$ cat config.mk
export PLATFORM = asap7
export DESIGN_NAME = fp_norm_pack_flat
export DESIGN_NICKNAME = d
export VERILOG_FILES = /design/src/rtl/fp32_pkg.sv /design/src/rtl/fp_norm_pack_if.sv /design/src/rtl/fp_round_rne.sv /design/src/rtl/fp_norm_pack.sv /design/src/flat_wrapper.sv
export SDC_FILE = /design/constraint.sdc
export NUM_CORES = 1
export LEC_CHECK = 0
export ABC_CLOCK_PERIOD_IN_PS = 720
export BUFFER_PORTS_ARGS = -buffer_cell BUFx2_ASAP7_75t_R
export CORE_MARGIN = 1
export CORE_UTILIZATION = 61
export CORNER = TC
export CTS_BUF_LIST = BUFx16f_ASAP7_75t_R
export DETAILED_ROUTE_END_ITERATION = 8
export GPL_TIMING_DRIVEN = 0
export PLACE_DENSITY = 0.89
export RECOVER_POWER = 25
export REMOVE_ABC_BUFFERS = 1
export SLEW_MARGIN = 0
export SYNTH_ARGS = -nofsm -noshare
export SYNTH_HDL_FRONTEND = slang
export SYNTH_SLANG_ARGS = --single-unit
$ cat constraint.sdc
# times in ps, capacitances in fF
create_clock -name clk -period 720 [get_ports clk]
set_input_delay 180 -clock clk [delete_from_list [all_inputs] [get_ports clk]]
set_output_delay 180 -clock clk [all_outputs]
set_load 2 [all_outputs]
$ cat src/rtl/fp32_pkg.sv
// Shared constants and state type for the single-precision normalise/round/pack back end.
package fp32_pkg;

  localparam int EXP_W   = 8;
  localparam int FRAC_W  = 23;
  localparam int MANT_W  = FRAC_W + 4;
  localparam int WORD_W  = 1 + EXP_W + FRAC_W;
  localparam int BIAS    = 127;
  localparam int EXP_INF = 255;

  // Mantissa layout, MSB first: {carry, hidden, frac, guard, sticky}
  localparam int STICKY_BIT = 0;
  localparam int GUARD_BIT  = 1;
  localparam int HIDDEN_BIT = MANT_W - 2;
  localparam int CARRY_BIT  = MANT_W - 1;

  typedef enum logic [1:0] {IDLE, SHIFT, ROUND, DONE} state_t;

endpackage

$ cat src/rtl/fp_norm_pack_if.sv
// Handshake bundle between the align/add stage, the normaliser and the result consumer.
interface fp_norm_pack_if;
  import fp32_pkg::*;

  logic                in_valid;
  logic                in_ready;
  logic                in_sign;
  logic [EXP_W:0]      in_exp;
  logic [MANT_W-1:0]   in_mant;
  logic                in_special;
  logic [WORD_W-1:0]   in_special_val;
  logic                out_valid;
  logic                out_ready;
  logic [WORD_W-1:0]   result;
  logic                overflow;
  logic                inexact;

  modport master (
    output in_valid, in_sign, in_exp, in_mant, in_special, in_special_val, out_ready,
    input  in_ready, out_valid, result, overflow, inexact
  );

  modport slave (
    input  in_valid, in_sign, in_exp, in_mant, in_special, in_special_val, out_ready,
    output in_ready, out_valid, result, overflow, inexact
  );

endinterface

$ cat src/rtl/fp_round_rne.sv
// Round-to-nearest-even of a normalised significand and packing into an IEEE-754 word.
module fp_round_rne
  import fp32_pkg::*;
(
  input  logic              sign,
  input  logic [EXP_W:0]    exp_in,
  input  logic [FRAC_W:0]   sig,
  input  logic              guard,
  input  logic              sticky,
  output logic [WORD_W-1:0] word,
  output logic              overflow,
  output logic              inexact
);

  logic                round_up;
  logic [FRAC_W+1:0]   sum;
  logic [EXP_W+1:0]    exp_r;
  logic                hidden_r;

  // NOTE: every output of a combinational block is assigned on every path, so no latch is inferred.
  always_comb begin
    round_up = guard & (sticky | sig[0]);
    sum      = {1'b0, sig} + {{(FRAC_W+1){1'b0}}, round_up};
    // A carry out of the significand leaves the fraction all-zero and bumps the exponent;
    // for a denormal the carry lands in the hidden bit instead and the exponent stays at 1.
    exp_r    = {1'b0, exp_in} + {{(EXP_W+1){1'b0}}, sum[FRAC_W+1]};
    hidden_r = sum[FRAC_W+1] | sum[FRAC_W];
    overflow = (exp_r >= (EXP_W+2)'(EXP_INF));
    inexact  = guard | sticky | overflow;
    if (overflow)
      word = {sign, {EXP_W{1'b1}}, {FRAC_W{1'b0}}};
    else
      word = {sign, (hidden_r ? exp_r[EXP_W-1:0] : {EXP_W{1'b0}}), sum[FRAC_W-1:0]};
  end

endmodule

$ cat src/rtl/fp_norm_pack.sv
// Sequential normaliser: one shift per clock, then RNE rounding and packing, one op in flight.
module fp_norm_pack
  import fp32_pkg::*;
(
  input  logic         clk,
  input  logic         rst,
  fp_norm_pack_if.slave bus
);

  localparam logic [EXP_W:0] EXP_ONE = 1;

  state_t              state;
  logic                sign_q;
  logic [EXP_W:0]      exp_q;
  logic [MANT_W-1:0]   mant_q;
  logic [WORD_W-1:0]   result_q;
  logic                ovf_q;
  logic                inx_q;

  logic [WORD_W-1:0]   rnd_word;
  logic                rnd_ovf;
  logic                rnd_inx;

  fp_round_rne u_round (
    .sign     (sign_q),
    .exp_in   (exp_q),
    .sig      (mant_q[HIDDEN_BIT:GUARD_BIT+1]),
    .guard    (mant_q[GUARD_BIT]),
    .sticky   (mant_q[STICKY_BIT]),
    .word     (rnd_word),
    .overflow (rnd_ovf),
    .inexact  (rnd_inx)
  );

  assign bus.in_ready  = (state == IDLE);
  assign bus.out_valid = (state == DONE);
  assign bus.result    = result_q;
  assign bus.overflow  = ovf_q;
  assign bus.inexact   = inx_q;

  // NOTE: all state is updated with non-blocking assignments so every register samples pre-edge values.
  always_ff @(posedge clk) begin
    if (rst) begin
      state    <= IDLE;
      sign_q   <= 1'b0;
      exp_q    <= '0;
      mant_q   <= '0;
      result_q <= '0;
      ovf_q    <= 1'b0;
      inx_q    <= 1'b0;
    end else begin
      case (state)
        IDLE: begin
          if (bus.in_valid) begin
            sign_q <= bus.in_sign;
            exp_q  <= bus.in_exp;
            mant_q <= bus.in_mant;
            ovf_q  <= 1'b0;
            inx_q  <= 1'b0;
            if (bus.in_special) begin
              result_q <= bus.in_special_val;
              state    <= DONE;
            end else if (bus.in_mant == '0) begin
              result_q <= '0;
              state    <= DONE;
            end else begin
              state <= SHIFT;
            end
          end
        end

        SHIFT: begin
          if (mant_q[CARRY_BIT]) begin
            // Right shift folds the old guard into sticky and the old frac lsb becomes guard.
            mant_q <= {1'b0, mant_q[CARRY_BIT:GUARD_BIT+1],
                       mant_q[GUARD_BIT] | mant_q[STICKY_BIT]};
            exp_q  <= exp_q + 1'b1;
            state  <= ROUND;
          end else if (mant_q[HIDDEN_BIT] || (exp_q <= EXP_ONE)) begin
            state <= ROUND;
          end else begin
            mant_q <= {mant_q[MANT_W-2:0], 1'b0};
            exp_q  <= exp_q - 1'b1;
          end
        end

        ROUND: begin
          result_q <= rnd_word;
          ovf_q    <= rnd_ovf;
          inx_q    <= rnd_inx;
          state    <= DONE;
        end

        DONE: begin
          if (bus.out_ready) state <= IDLE;
        end

        default: state <= IDLE;
      endcase
    end
  end

endmodule

$ cat src/flat_wrapper.sv
// flat-port wrapper written by rule: the top's interface ports become plain ports
module fp_norm_pack_flat import fp32_pkg::*;
  (clk, rst, bus_in_valid, bus_in_sign, bus_in_exp, bus_in_mant, bus_in_special, bus_in_special_val, bus_out_ready, bus_in_ready, bus_out_valid, bus_result, bus_overflow, bus_inexact);
  fp_norm_pack_if bus_i ();
  input  logic clk;
  input  logic rst;
  input wire logic [$bits(bus_i.in_valid)-1:0] bus_in_valid;
  input wire logic [$bits(bus_i.in_sign)-1:0] bus_in_sign;
  input wire logic [$bits(bus_i.in_exp)-1:0] bus_in_exp;
  input wire logic [$bits(bus_i.in_mant)-1:0] bus_in_mant;
  input wire logic [$bits(bus_i.in_special)-1:0] bus_in_special;
  input wire logic [$bits(bus_i.in_special_val)-1:0] bus_in_special_val;
  input wire logic [$bits(bus_i.out_ready)-1:0] bus_out_ready;
  output wire logic [$bits(bus_i.in_ready)-1:0] bus_in_ready;
  output wire logic [$bits(bus_i.out_valid)-1:0] bus_out_valid;
  output wire logic [$bits(bus_i.result)-1:0] bus_result;
  output wire logic [$bits(bus_i.overflow)-1:0] bus_overflow;
  output wire logic [$bits(bus_i.inexact)-1:0] bus_inexact;
  assign bus_i.in_valid = bus_in_valid;
  assign bus_i.in_sign = bus_in_sign;
  assign bus_i.in_exp = bus_in_exp;
  assign bus_i.in_mant = bus_in_mant;
  assign bus_i.in_special = bus_in_special;
  assign bus_i.in_special_val = bus_in_special_val;
  assign bus_i.out_ready = bus_out_ready;
  assign bus_in_ready = bus_i.in_ready;
  assign bus_out_valid = bus_i.out_valid;
  assign bus_result = bus_i.result;
  assign bus_overflow = bus_i.overflow;
  assign bus_inexact = bus_i.inexact;
  fp_norm_pack u_core (.clk(clk), .rst(rst), .bus(bus_i));
endmodule
# ---- After elaboration in Yosys (flattened, before gate mapping)
# Cells that the tools add are included.
dict set report classes {
  addsub 4
  order_cmp 2
  n_eq_ne 8
  n_mux 24
  bitwise_logic 5
  n_reduce_logical 11
}
# cell count
set ops {}
lappend ops {{$mux W32} 3}
lappend ops {{$mux W27} 3}
lappend ops {{$pmux W32 S2} 1}
lappend ops {{$pmux W27 S2} 1}
lappend ops {{$mux W31} 1}
lappend ops {{$logic_not A27 Y1} 1}
lappend ops {{$mux W9} 3}
lappend ops {{$add A24 B1 Y25} 1}
lappend ops {{$pmux W9 S2} 1}
lappend ops {{$mux W2} 6}
lappend ops {{$add A9 B1 Y10} 1}
lappend ops {{$ge A10 B8 Y1 const B} 1}
lappend ops {{$add A9 B1 Y9 const B} 1}
lappend ops {{$le A9 B1 Y1 const B} 1}
lappend ops {{$reduce_and A3 Y1} 3}
lappend ops {{$sub A9 B1 Y9 const B} 1}
lappend ops {{$mux W8} 1}
lappend ops {{$pmux W2 S4} 1}
lappend ops {{$ne A3 B2 Y1 const B} 2}
lappend ops {{$reduce_and A2 Y1} 3}
lappend ops {{$eq A2 B2 Y1 const B} 2}
lappend ops {{$ne A2 B2 Y1 const B} 2}
lappend ops {{$or A1 B1 Y1} 4}
lappend ops {{$pmux W1 S2} 2}
lappend ops {{other kinds (7)} 8}
dict set report totals {
  register_bits 73
  output_inout_bits 36
  elab_cells 62
}

# ---- Logic depth before layout (Yosys ltp)
# Gate-level depths: netlist of run 1.
dict set report depth {
  ltp_word 7
  depth_mapped 11
}

# ---- Hierarchy
# From an unflattened synthesis of run 1, not the netlist that was laid out.
dict set report hier_totals {
  hier_cells 703
  hier_area_um2 84.783
}
# module n_inst cells_per_inst area_per_inst_um2 seq_area_each_um2
set modules_own_cells {}
lappend modules_own_cells {fp_norm_pack 1 582 70.101 21.287}
lappend modules_own_cells {fp_round_rne 1 121 14.682 0.000}

# ---- Worst setup path after synthesis of run 1
# Ideal clock, no wire load.
dict set report synth_timing {
  path_kind {input -> register}
  from {input bus_in_mant[6]}
  to {register u_core.result_q[3] (netlist: u_core.bus.result[3])}
  arrival_time_ps 445.7
  setup_slack_ps 254.1
  stages 9
  path_buffers 2
  path_cell_list {OR4x1 > OR5x1 > OA31x2 > OR2x2 > BUFx2 > BUFx2 > AOI21x1 > AND3x1 > AO22x1}
}
dict set report synth_via {
  elab_chain_cells 3
}
# element line
set synth_lines {}
lappend synth_lines {{start: declaration} flat_wrapper.sv:10} ;# input wire logic [$bits(bus_i.in_mant)-1:0] bus_in_mant;
lappend synth_lines {{$logic_not A27 Y1} fp_norm_pack.sv:63} ;# end else if (bus.in_mant == '0) begin
lappend synth_lines {{$ne A3 B2 Y1 (no line)} -}
lappend synth_lines {{$reduce_and A3 Y1 (no line)} -}
lappend synth_lines {{end signal: assignment} fp_norm_pack.sv:61} ;# result_q <= bus.in_special_val;
lappend synth_lines {{end signal: assignment} fp_norm_pack.sv:88} ;# result_q <= rnd_word;
lappend synth_lines {{end: declaration} fp_norm_pack.sv:16} ;# logic [WORD_W-1:0] result_q;
# No other way between the ends.
# A chain may end at the register's enable or synchronous reset.

# ---- Final worst setup path of run 1
dict set report layout_timing {
  from {register u_core.mant_q[5]}
  to {register u_core.result_q[4] (netlist: u_core.bus.result[4])}
}
dict set report layout_via {
  elab_chain_cells 5
}
# element line
set layout_lines {}
lappend layout_lines {{start: declaration} fp_norm_pack.sv:15} ;# logic [MANT_W-1:0] mant_q;
lappend layout_lines {{start signal: assignment} fp_norm_pack.sv:57} ;# mant_q <= bus.in_mant;
lappend layout_lines {{start signal: assignment} fp_norm_pack.sv:75} ;# mant_q <= {1'b0, mant_q[CARRY_BIT:GUARD_BIT+1],
lappend layout_lines {{start signal: assignment} fp_norm_pack.sv:82} ;# mant_q <= {mant_q[MANT_W-2:0], 1'b0};
lappend layout_lines {{$add A24 B1 Y25 (*)} fp_round_rne.sv:23} ;# sum = {1'b0, sig} + {{(FRAC_W+1){1'b0}}, round_up};
lappend layout_lines {{$add A9 B1 Y10} fp_round_rne.sv:26} ;# exp_r = {1'b0, exp_in} + {{(EXP_W+1){1'b0}}, sum[FRAC_W+1]};
lappend layout_lines {{$ge A10 B8 Y1} fp_round_rne.sv:28} ;# overflow = (exp_r >= (EXP_W+2)'(EXP_INF));
lappend layout_lines {{$mux W31 (*)} fp_round_rne.sv:30} ;# if (overflow)
lappend layout_lines {{$pmux W32 S2 (*)} fp_norm_pack.sv:52} ;# case (state)
# Mark *: on every way between the ends. The rest lies on a longest branch, timed or not.

==> reports/qor.txt, run 1 <==
Mapped cell area: 73.5 µm²
Leakage: 72.3 nW
CTS sink cnt: 73
Post-synthesis async set-or-reset flop share: 0%
Crit path kind: register to register
Final cell count without fillers: 772
Dominant synthesized flop cell: DFFHQNx1
Later-pin clock latency in the skew report: 48 ps
GR Util M4: 3.09%
Mean post-synth cell area: 0.119 µm²
Core area: 118 µm²
Hold WS: 68.0 ps
Largest net degree at the start of global routing: 66
Area Growth Syn to Fin: 15.3%
Die width: 13.0 µm
Power per Cell Area: 7150 nW/µm²
Layout cell share with drive strength beyond 1: 38.0%
CTS resizes: 0
Die Footprint: 168 µm²
Final Cell Area: 84.8 µm²
Final min period: 497 ps
Slew @ Worst Pin: 263 ps
CP peak stage delay: 87 ps
Critical path cell sequence: OR5x1 -> OR5x1 -> OR3x1 -> XNOR2x2 -> OR5x1 -> OA21x2 -> AO22x1
Yosys cell types: 32
Detailed-route via count: 6119
Synthesized flop and latch total: 73
Port Buffers: 109
Diode count: 0
Max Cap Viol: 0
Num ports: 110
Setup TNS: 0 ps
Seq/Total Area, Yosys: 28.9%
Hold Crit Class: register to register
Fin. Hold Viols: 0
Postcts setup bufs: 0
Maximum clock frequency: 2.01 GHz
Vias in the first global route: 5685
Fin util: 72.0%
Final Cycle Share: 69.0%
Max-slew violations: 0
GRT M3 Usage: 23.4%
CP Data Required Time: 761 ps
Startpoint types: register
Crit end category: register
Residual DRC: 0
Htree depth: 3
Max clock buf depth: 2
Placed Cells incl. Taps: 753
First-pass GRT wire length: 2570 µm
RSZ-0062 raised after global routing: false
Cts-stage hold buffer count: 0
Area after DPL: 80.0 µm²
CTS Root Cell: BUFx16f
GPL Wtd Cong: 0.542
Total track usage: 11.5%
Grt ovf: 0
Warnings from Yosys: 1
Final setup skew: 5.03 ps
Clk slew on worst S/H paths: 11 ps
Final Setup Violations: 0
Via-to-Cell Ratio: 7.93
DRT iter0 DRCs: 231
Crit path max fanout: 19
Global route hottest layer: M2
WP data arrival: 538 ps
Final net count: 762
DRT Pass-1 Iters: 4
M2 Usage GRT: 25.8%
Most frequent CP cell: OR5x1
CP max stage cell: OR5x1
FP Rows: 40
Post-route ant nets: 0
Total CTS buffers: 9
Routed len/inst: 2.08 µm
Die Y: 13.0 µm
Outcome: completed
Post-DP HPWL: 1150 µm
CTS tree: done
Post-Syn Instances: 618
Slew HR: 17.7%
Max IR drop VDD: 3680 µV
Routed WL: 1600 µm
Starting Density: 62.4%
## routing by layer
layer,vias up,routed length [µm]
M6,0,0
M1,2365,-
M3,477,782
M4,77,200
M7,-,0
M2,3200,548
M5,0,71
## path summary, 6_finish.rpt
check | start | to | slack (ps) | cells past startpoint
worst min register to register | u_core.bus.result[31] | u_core.bus.result[31] | 68 | 2
worst max register to register | u_core.mant_q[5] | u_core.bus.result[4] | 223 | 7
worst max-delay path | u_core.mant_q[5] | u_core.bus.result[4] | 223 | 7
worst min-delay path | u_core.bus.result[31] | u_core.bus.result[31] | 68 | 2
## placed cells by master, fill, tap and decap left out, types with 20 or more instances in the layout
master,netlist,routed
AND2x2,23,23
AND3x1,23,23
AO21x1,83,83
AO221x1,29,29
AOI21x1,21,21
BUFx2,52,109
DFFHQNx1,73,73
INVx1,74,73
NAND2x1,32,32
OA211x2,52,52
OA21x2,20,20
## sequential cells by signal (all words and copies together), names as in the netlist
signal,count
u_core.sign_q,1
u_core.state,2
u_core.bus.result,32
u_core.bus.overflow,1
u_core.bus.inexact,1
u_core.mant_q,27
u_core.exp_q,9
## cells in the mapped netlist, types with 2 or more instances
| cell | number | area [µm²] |
|---|---|---|
| INVx1 | 74 | 3.24 |
| NAND2x1 | 32 | 2.80 |
| BUFx2 | 52 | 3.79 |
| AO221x1 | 29 | 4.23 |
| AO22x1 | 7 | 0.919 |
| AO32x1 | 6 | 0.700 |
| AOI211x1 | 3 | 0.525 |
| DFFHQNx1 | 73 | 21.3 |
| AO22x2 | 4 | 0.583 |
| XOR2x2 | 4 | 0.642 |
| BUFx6f | 2 | 0.292 |
| OAI22x1 | 7 | 1.02 |
| OR4x1 | 14 | 1.43 |
| NOR2x1 | 13 | 1.14 |
| OA21x2 | 20 | 2.04 |
| AND3x1 | 23 | 2.01 |
| AOI21x1 | 21 | 2.45 |
| OA211x2 | 52 | 6.07 |
| OR2x2 | 11 | 0.962 |
| AND4x1 | 6 | 0.612 |
| AO21x1 | 83 | 7.26 |
| XNOR2x2 | 17 | 2.73 |
| OAI21x1 | 13 | 1.52 |
| AND2x2 | 23 | 2.01 |
| OR3x1 | 14 | 1.22 |
| OR5x1 | 9 | 1.05 |
## layout make-up
| cell class | instances | area, µm² |
|---|---|---|
| multi-input cells | 416 | 44.8 |
| inverters | 74 | 3.25 |
| repair buffers | 114 | 9.32 |
| clock inverters | 4 | 0.262 |
| flip-flops and latches | 73 | 21.3 |
| fillers | 588 | 33.0 |
| clock buffers | 11 | 3.53 |
| well taps | 80 | 2.33 |
## per-stage QoR
step | setup WS (ps) | power (mW)
floorplan | 207 | 0.396
global placement | 153 | 0.439
detailed placement | 152 | 0.444
CTS | 201 | 0.602
global route | 208 | 0.624
finish | 223 | 0.607
## power breakdown
part,internal [mW],switching [mW]
clock network,0.106,0.0530
registers,0.168,0.0373
logic,0.125,0.117
total,0.399,0.207
## worst max-delay path, delay by kind of cell, from the launching register on
family	cells	cell delay [ps]
AOI/OAI and AO/OA	2	92
DFF	1	60
xor gates and xnor gates	1	39
and+or+nand+nor	4	288
## cells by family after synthesis
kind of cell / count (synthesis) / synth area share (%)
AO/OA/AOI/OAI: 248 / 37.9
XOR/XNOR: 22 / 4.82
buffers and inverters: 129 / 10.1
flip-flops: 73 / 28.9
AND/OR/NAND/NOR: 146 / 18.2
(Power assumes the default switching activity.)
==> run 2: changes to the inputs <==
--- a/config.mk
+++ b/config.mk
@@ -5,15 +5,15 @@
 export SDC_FILE = /design/constraint.sdc
 export NUM_CORES = 1
 export LEC_CHECK = 0
-export ABC_CLOCK_PERIOD_IN_PS = 720
+export ABC_CLOCK_PERIOD_IN_PS = 445
 export BUFFER_PORTS_ARGS = -buffer_cell BUFx2_ASAP7_75t_R
 export CORE_MARGIN = 1
-export CORE_UTILIZATION = 61
+export CORE_UTILIZATION = 51
 export CORNER = TC
 export CTS_BUF_LIST = BUFx16f_ASAP7_75t_R
 export DETAILED_ROUTE_END_ITERATION = 8
 export GPL_TIMING_DRIVEN = 0
-export PLACE_DENSITY = 0.89
+export PLACE_DENSITY = 0.79
 export RECOVER_POWER = 25
 export REMOVE_ABC_BUFFERS = 1
 export SLEW_MARGIN = 0
==> constraint.sdc (replaced) <==
# times in ps, capacitances in fF
create_clock -name clk -period 445 [get_ports clk]
set_input_delay 111.25 -clock clk [delete_from_list [all_inputs] [get_ports clk]]
set_output_delay 111.25 -clock clk [all_outputs]
set_load 2 [all_outputs]
==> reports/qor.txt, run 2 (synthesized netlist as in run 1, its figures left out) <==
Placed Cells incl. Taps: 761 (+1.1%)
Post-DP HPWL: 1180 µm (+2.4%)
DRT Pass-1 Iters: 6 (+2)
Reg area: 21.3 µm² (about the same)
Most common cell after layout, fill and taps aside: BUFx2
Starting Density: 51.9% (-11 points)
Slew HR: 15.8% (-1.9 points)
Reg2Reg Capture Point: u_core.bus.result[3]
Total CTS buffers: 9 (unchanged)
Htree depth: 3 (unchanged)
Int Pwr: 609 µW (+52%)
Power per Cell Area: 11100 nW/µm² (+55%)
CP Data Required Time: 485 ps (-276 ps)
Grt ovf: 0 (unchanged)
Fin. Hold Viols: 0 (unchanged)
Clock network fraction of design power: 23.4% (-2.8 points)
First-pass GRT wire length: 2610 µm (+1.5%)
Routed WL: 1680 µm (+4.7%)
Routed len/inst: 2.15 µm (+3.4%)
Clk slew on worst S/H paths: 12 ps (about the same)
Later-pin clock latency in the skew report: 48 ps (about the same)
Final min period: 435 ps (-61.7 ps)
Final cell count without fillers: 782 (+1.3%)
Port Buffers: 109 (unchanged)
RSZ-0062 raised after global routing: false
Vias in the first global route: 5491 (-3.4%)
Switching share of power: 35.0% (+0.89 points)
Maximum clock frequency: 2.30 GHz (+14%)
DRT iter0 DRCs: 205 (-11%)
Max clock buf depth: 2 (unchanged)
Total track usage: 10.1% (-1.4 points)
Crit end category: register
Reg power frac: 35.7% (+1.8 points)
Die width: 14.0 µm (+7.9%)
Detailed-route via count: 6125 (+0.098%)
Worst reg-to-reg setup slack: 10 ps (-213 ps)
Layout cell share with drive strength beyond 1: 38.9% (+0.90 points)
CTS Root Cell: BUFx16f
Final net count: 767 (+0.66%)
Max Cap Viol: 0 (unchanged)
Largest net degree at the start of global routing: 66 (unchanged)
Reg2Reg Depth: 7 (unchanged)
Final Setup Violations: 0 (unchanged)
WP data arrival: 475 ps (-63 ps)
Startpoint types: register
GPL Wtd Cong: 0.554 (+2.1%)
Comb pwr share: 40.9% (+1.0 points)
CTS sink cnt: 73 (unchanged)
Post-route ant nets: 0 (unchanged)
Core area: 142 µm² (+20%)
Tot Pwr: 937 µW (+54%)
Worst Hold End: u_core.bus.result[31]
Num ports: 110 (unchanged)
Area of the multi-input gates: 45.2 µm² (+0.78%)
WHS Path Cells: 2 (unchanged)
Die Y: 14.0 µm (+7.9%)
Crit path max fanout: 10 (-9)
NetSw: 328 µW (+58%)
Hold Crit Class: register to register
Max IR drop VDD: 3440 µV (-6.7%)
Hold Crit Start: u_core.bus.result[31]
RR Startpoint: u_core.mant_q[1]
# fillers: 759 (+29%)
Crit path kind: register to register
Area Growth Syn to Fin: 14.6%
Diode count: 0 (unchanged)
Leakage: 71.2 nW (-1.6%)
Slew @ Worst Pin: 269 ps (+6.10 ps)
Residual DRC: 0 (unchanged)
FP Rows: 44 (+10%)
Outcome: completed
Max reg flops: 32 (unchanged)
CTS tree: done
Final Cycle Share: 97.7% (+29 points)
Max-slew violations: 0 (unchanged)
Via-to-Cell Ratio: 7.83 (-1.2%)
Final setup skew: 4.15 ps (-0.883 ps)
Die Footprint: 196 µm² (+16%)
Most frequent cells in the layout: BUFx2, AO21x1, INVx1, DFFHQNx1, OA211x2
-- run 2: cell count changes in the layout (fill, tap and decap cells not counted), moves of 2 or more --
cell and change:
INVx3 -2, INVx2 +2, BUFx16f -4, BUFx10 -2, BUFx3 +7
-- run 2: layout make-up --
class,instances,share of cell area (%)
Tap cell,88,3.04
Clock inverter,3,0.208
Multi-Input combinational cell,418,53.6
Sequential cell,73,25.3
Clock buffer,9,3.43
Inverter,74,3.88
Timing Repair Buffer,117,10.5
-- run 2: power groups by stage --
stage | clock (mW) | sequential [mW] | combinational (mW)
floorplan | 0 | 0.328 | 0.313
global placement | 0 | 0.334 | 0.377
detailed placement | 0 | 0.336 | 0.383
CTS | 0.220 | 0.332 | 0.380
global route | 0.227 | 0.338 | 0.400
finish | 0.220 | 0.334 | 0.383
-- run 2: layer usage --
metal  global-route usage [%]  wire length, µm
M7                          0                0
M6                          0                0
M5                       3.12               68
M4                       2.72              199
M3                       20.1              792
M2                       23.1              617
-- run 2: what timing repair did --
item | in CTS | in global routing
resized for setup | 7 | 0
hold buffers | 0 | 0
pin swaps | 3 | 2
endpoints found under the hold margin | 0 | 0
gates cloned | 1 | 1
setup endpoints to repair | 66 | 31
setup buffers | 3 | 4
-- run 2: how the worst max path moves through the flow --
| stage | to | from | slack [ps] |
|---|---|---|---|
| after floorplan | u_core.bus.result[13] | u_core.state[1] | -19 |
| after global placement | u_core.bus.result[15] | u_core.state[1] | -61 |
| after detailed placement | u_core.bus.result[15] | u_core.state[1] | -68 |
| after CTS | u_core.bus.result[9] | u_core.mant_q[5] | 3 |
| after global routing | u_core.bus.result[3] | u_core.mant_q[1] | 2 |
| final | u_core.bus.result[3] | u_core.mant_q[1] | 10 |
-- run 2: worst max-delay path, stage by stage, from the launching register on --
cell      delay (ps)
DFFHQNx1          64
OR5x1             63
OR5x2             69
OR4x1             56
XNOR2x1           28
OR5x1             66
OA21x2            44
AO22x1            32
-- run 2: per-stage QoR --
step                      setup TNS, ps  hold slack [ps]  area, µm²  setup slack [ps]  util, %
final                                 0             66.4       84.3              10.2     59.4
after global routing                  0             70.7       84.3              1.50     59.4
after CTS                             0             66.5       83.8              3.03     59.1
after detailed placement          -2936             65.8       80.2             -68.0     56.6
after global placement            -2558             65.1       79.9             -60.6     56.3
after floorplan                    -229             63.6       69.4             -19.4        -
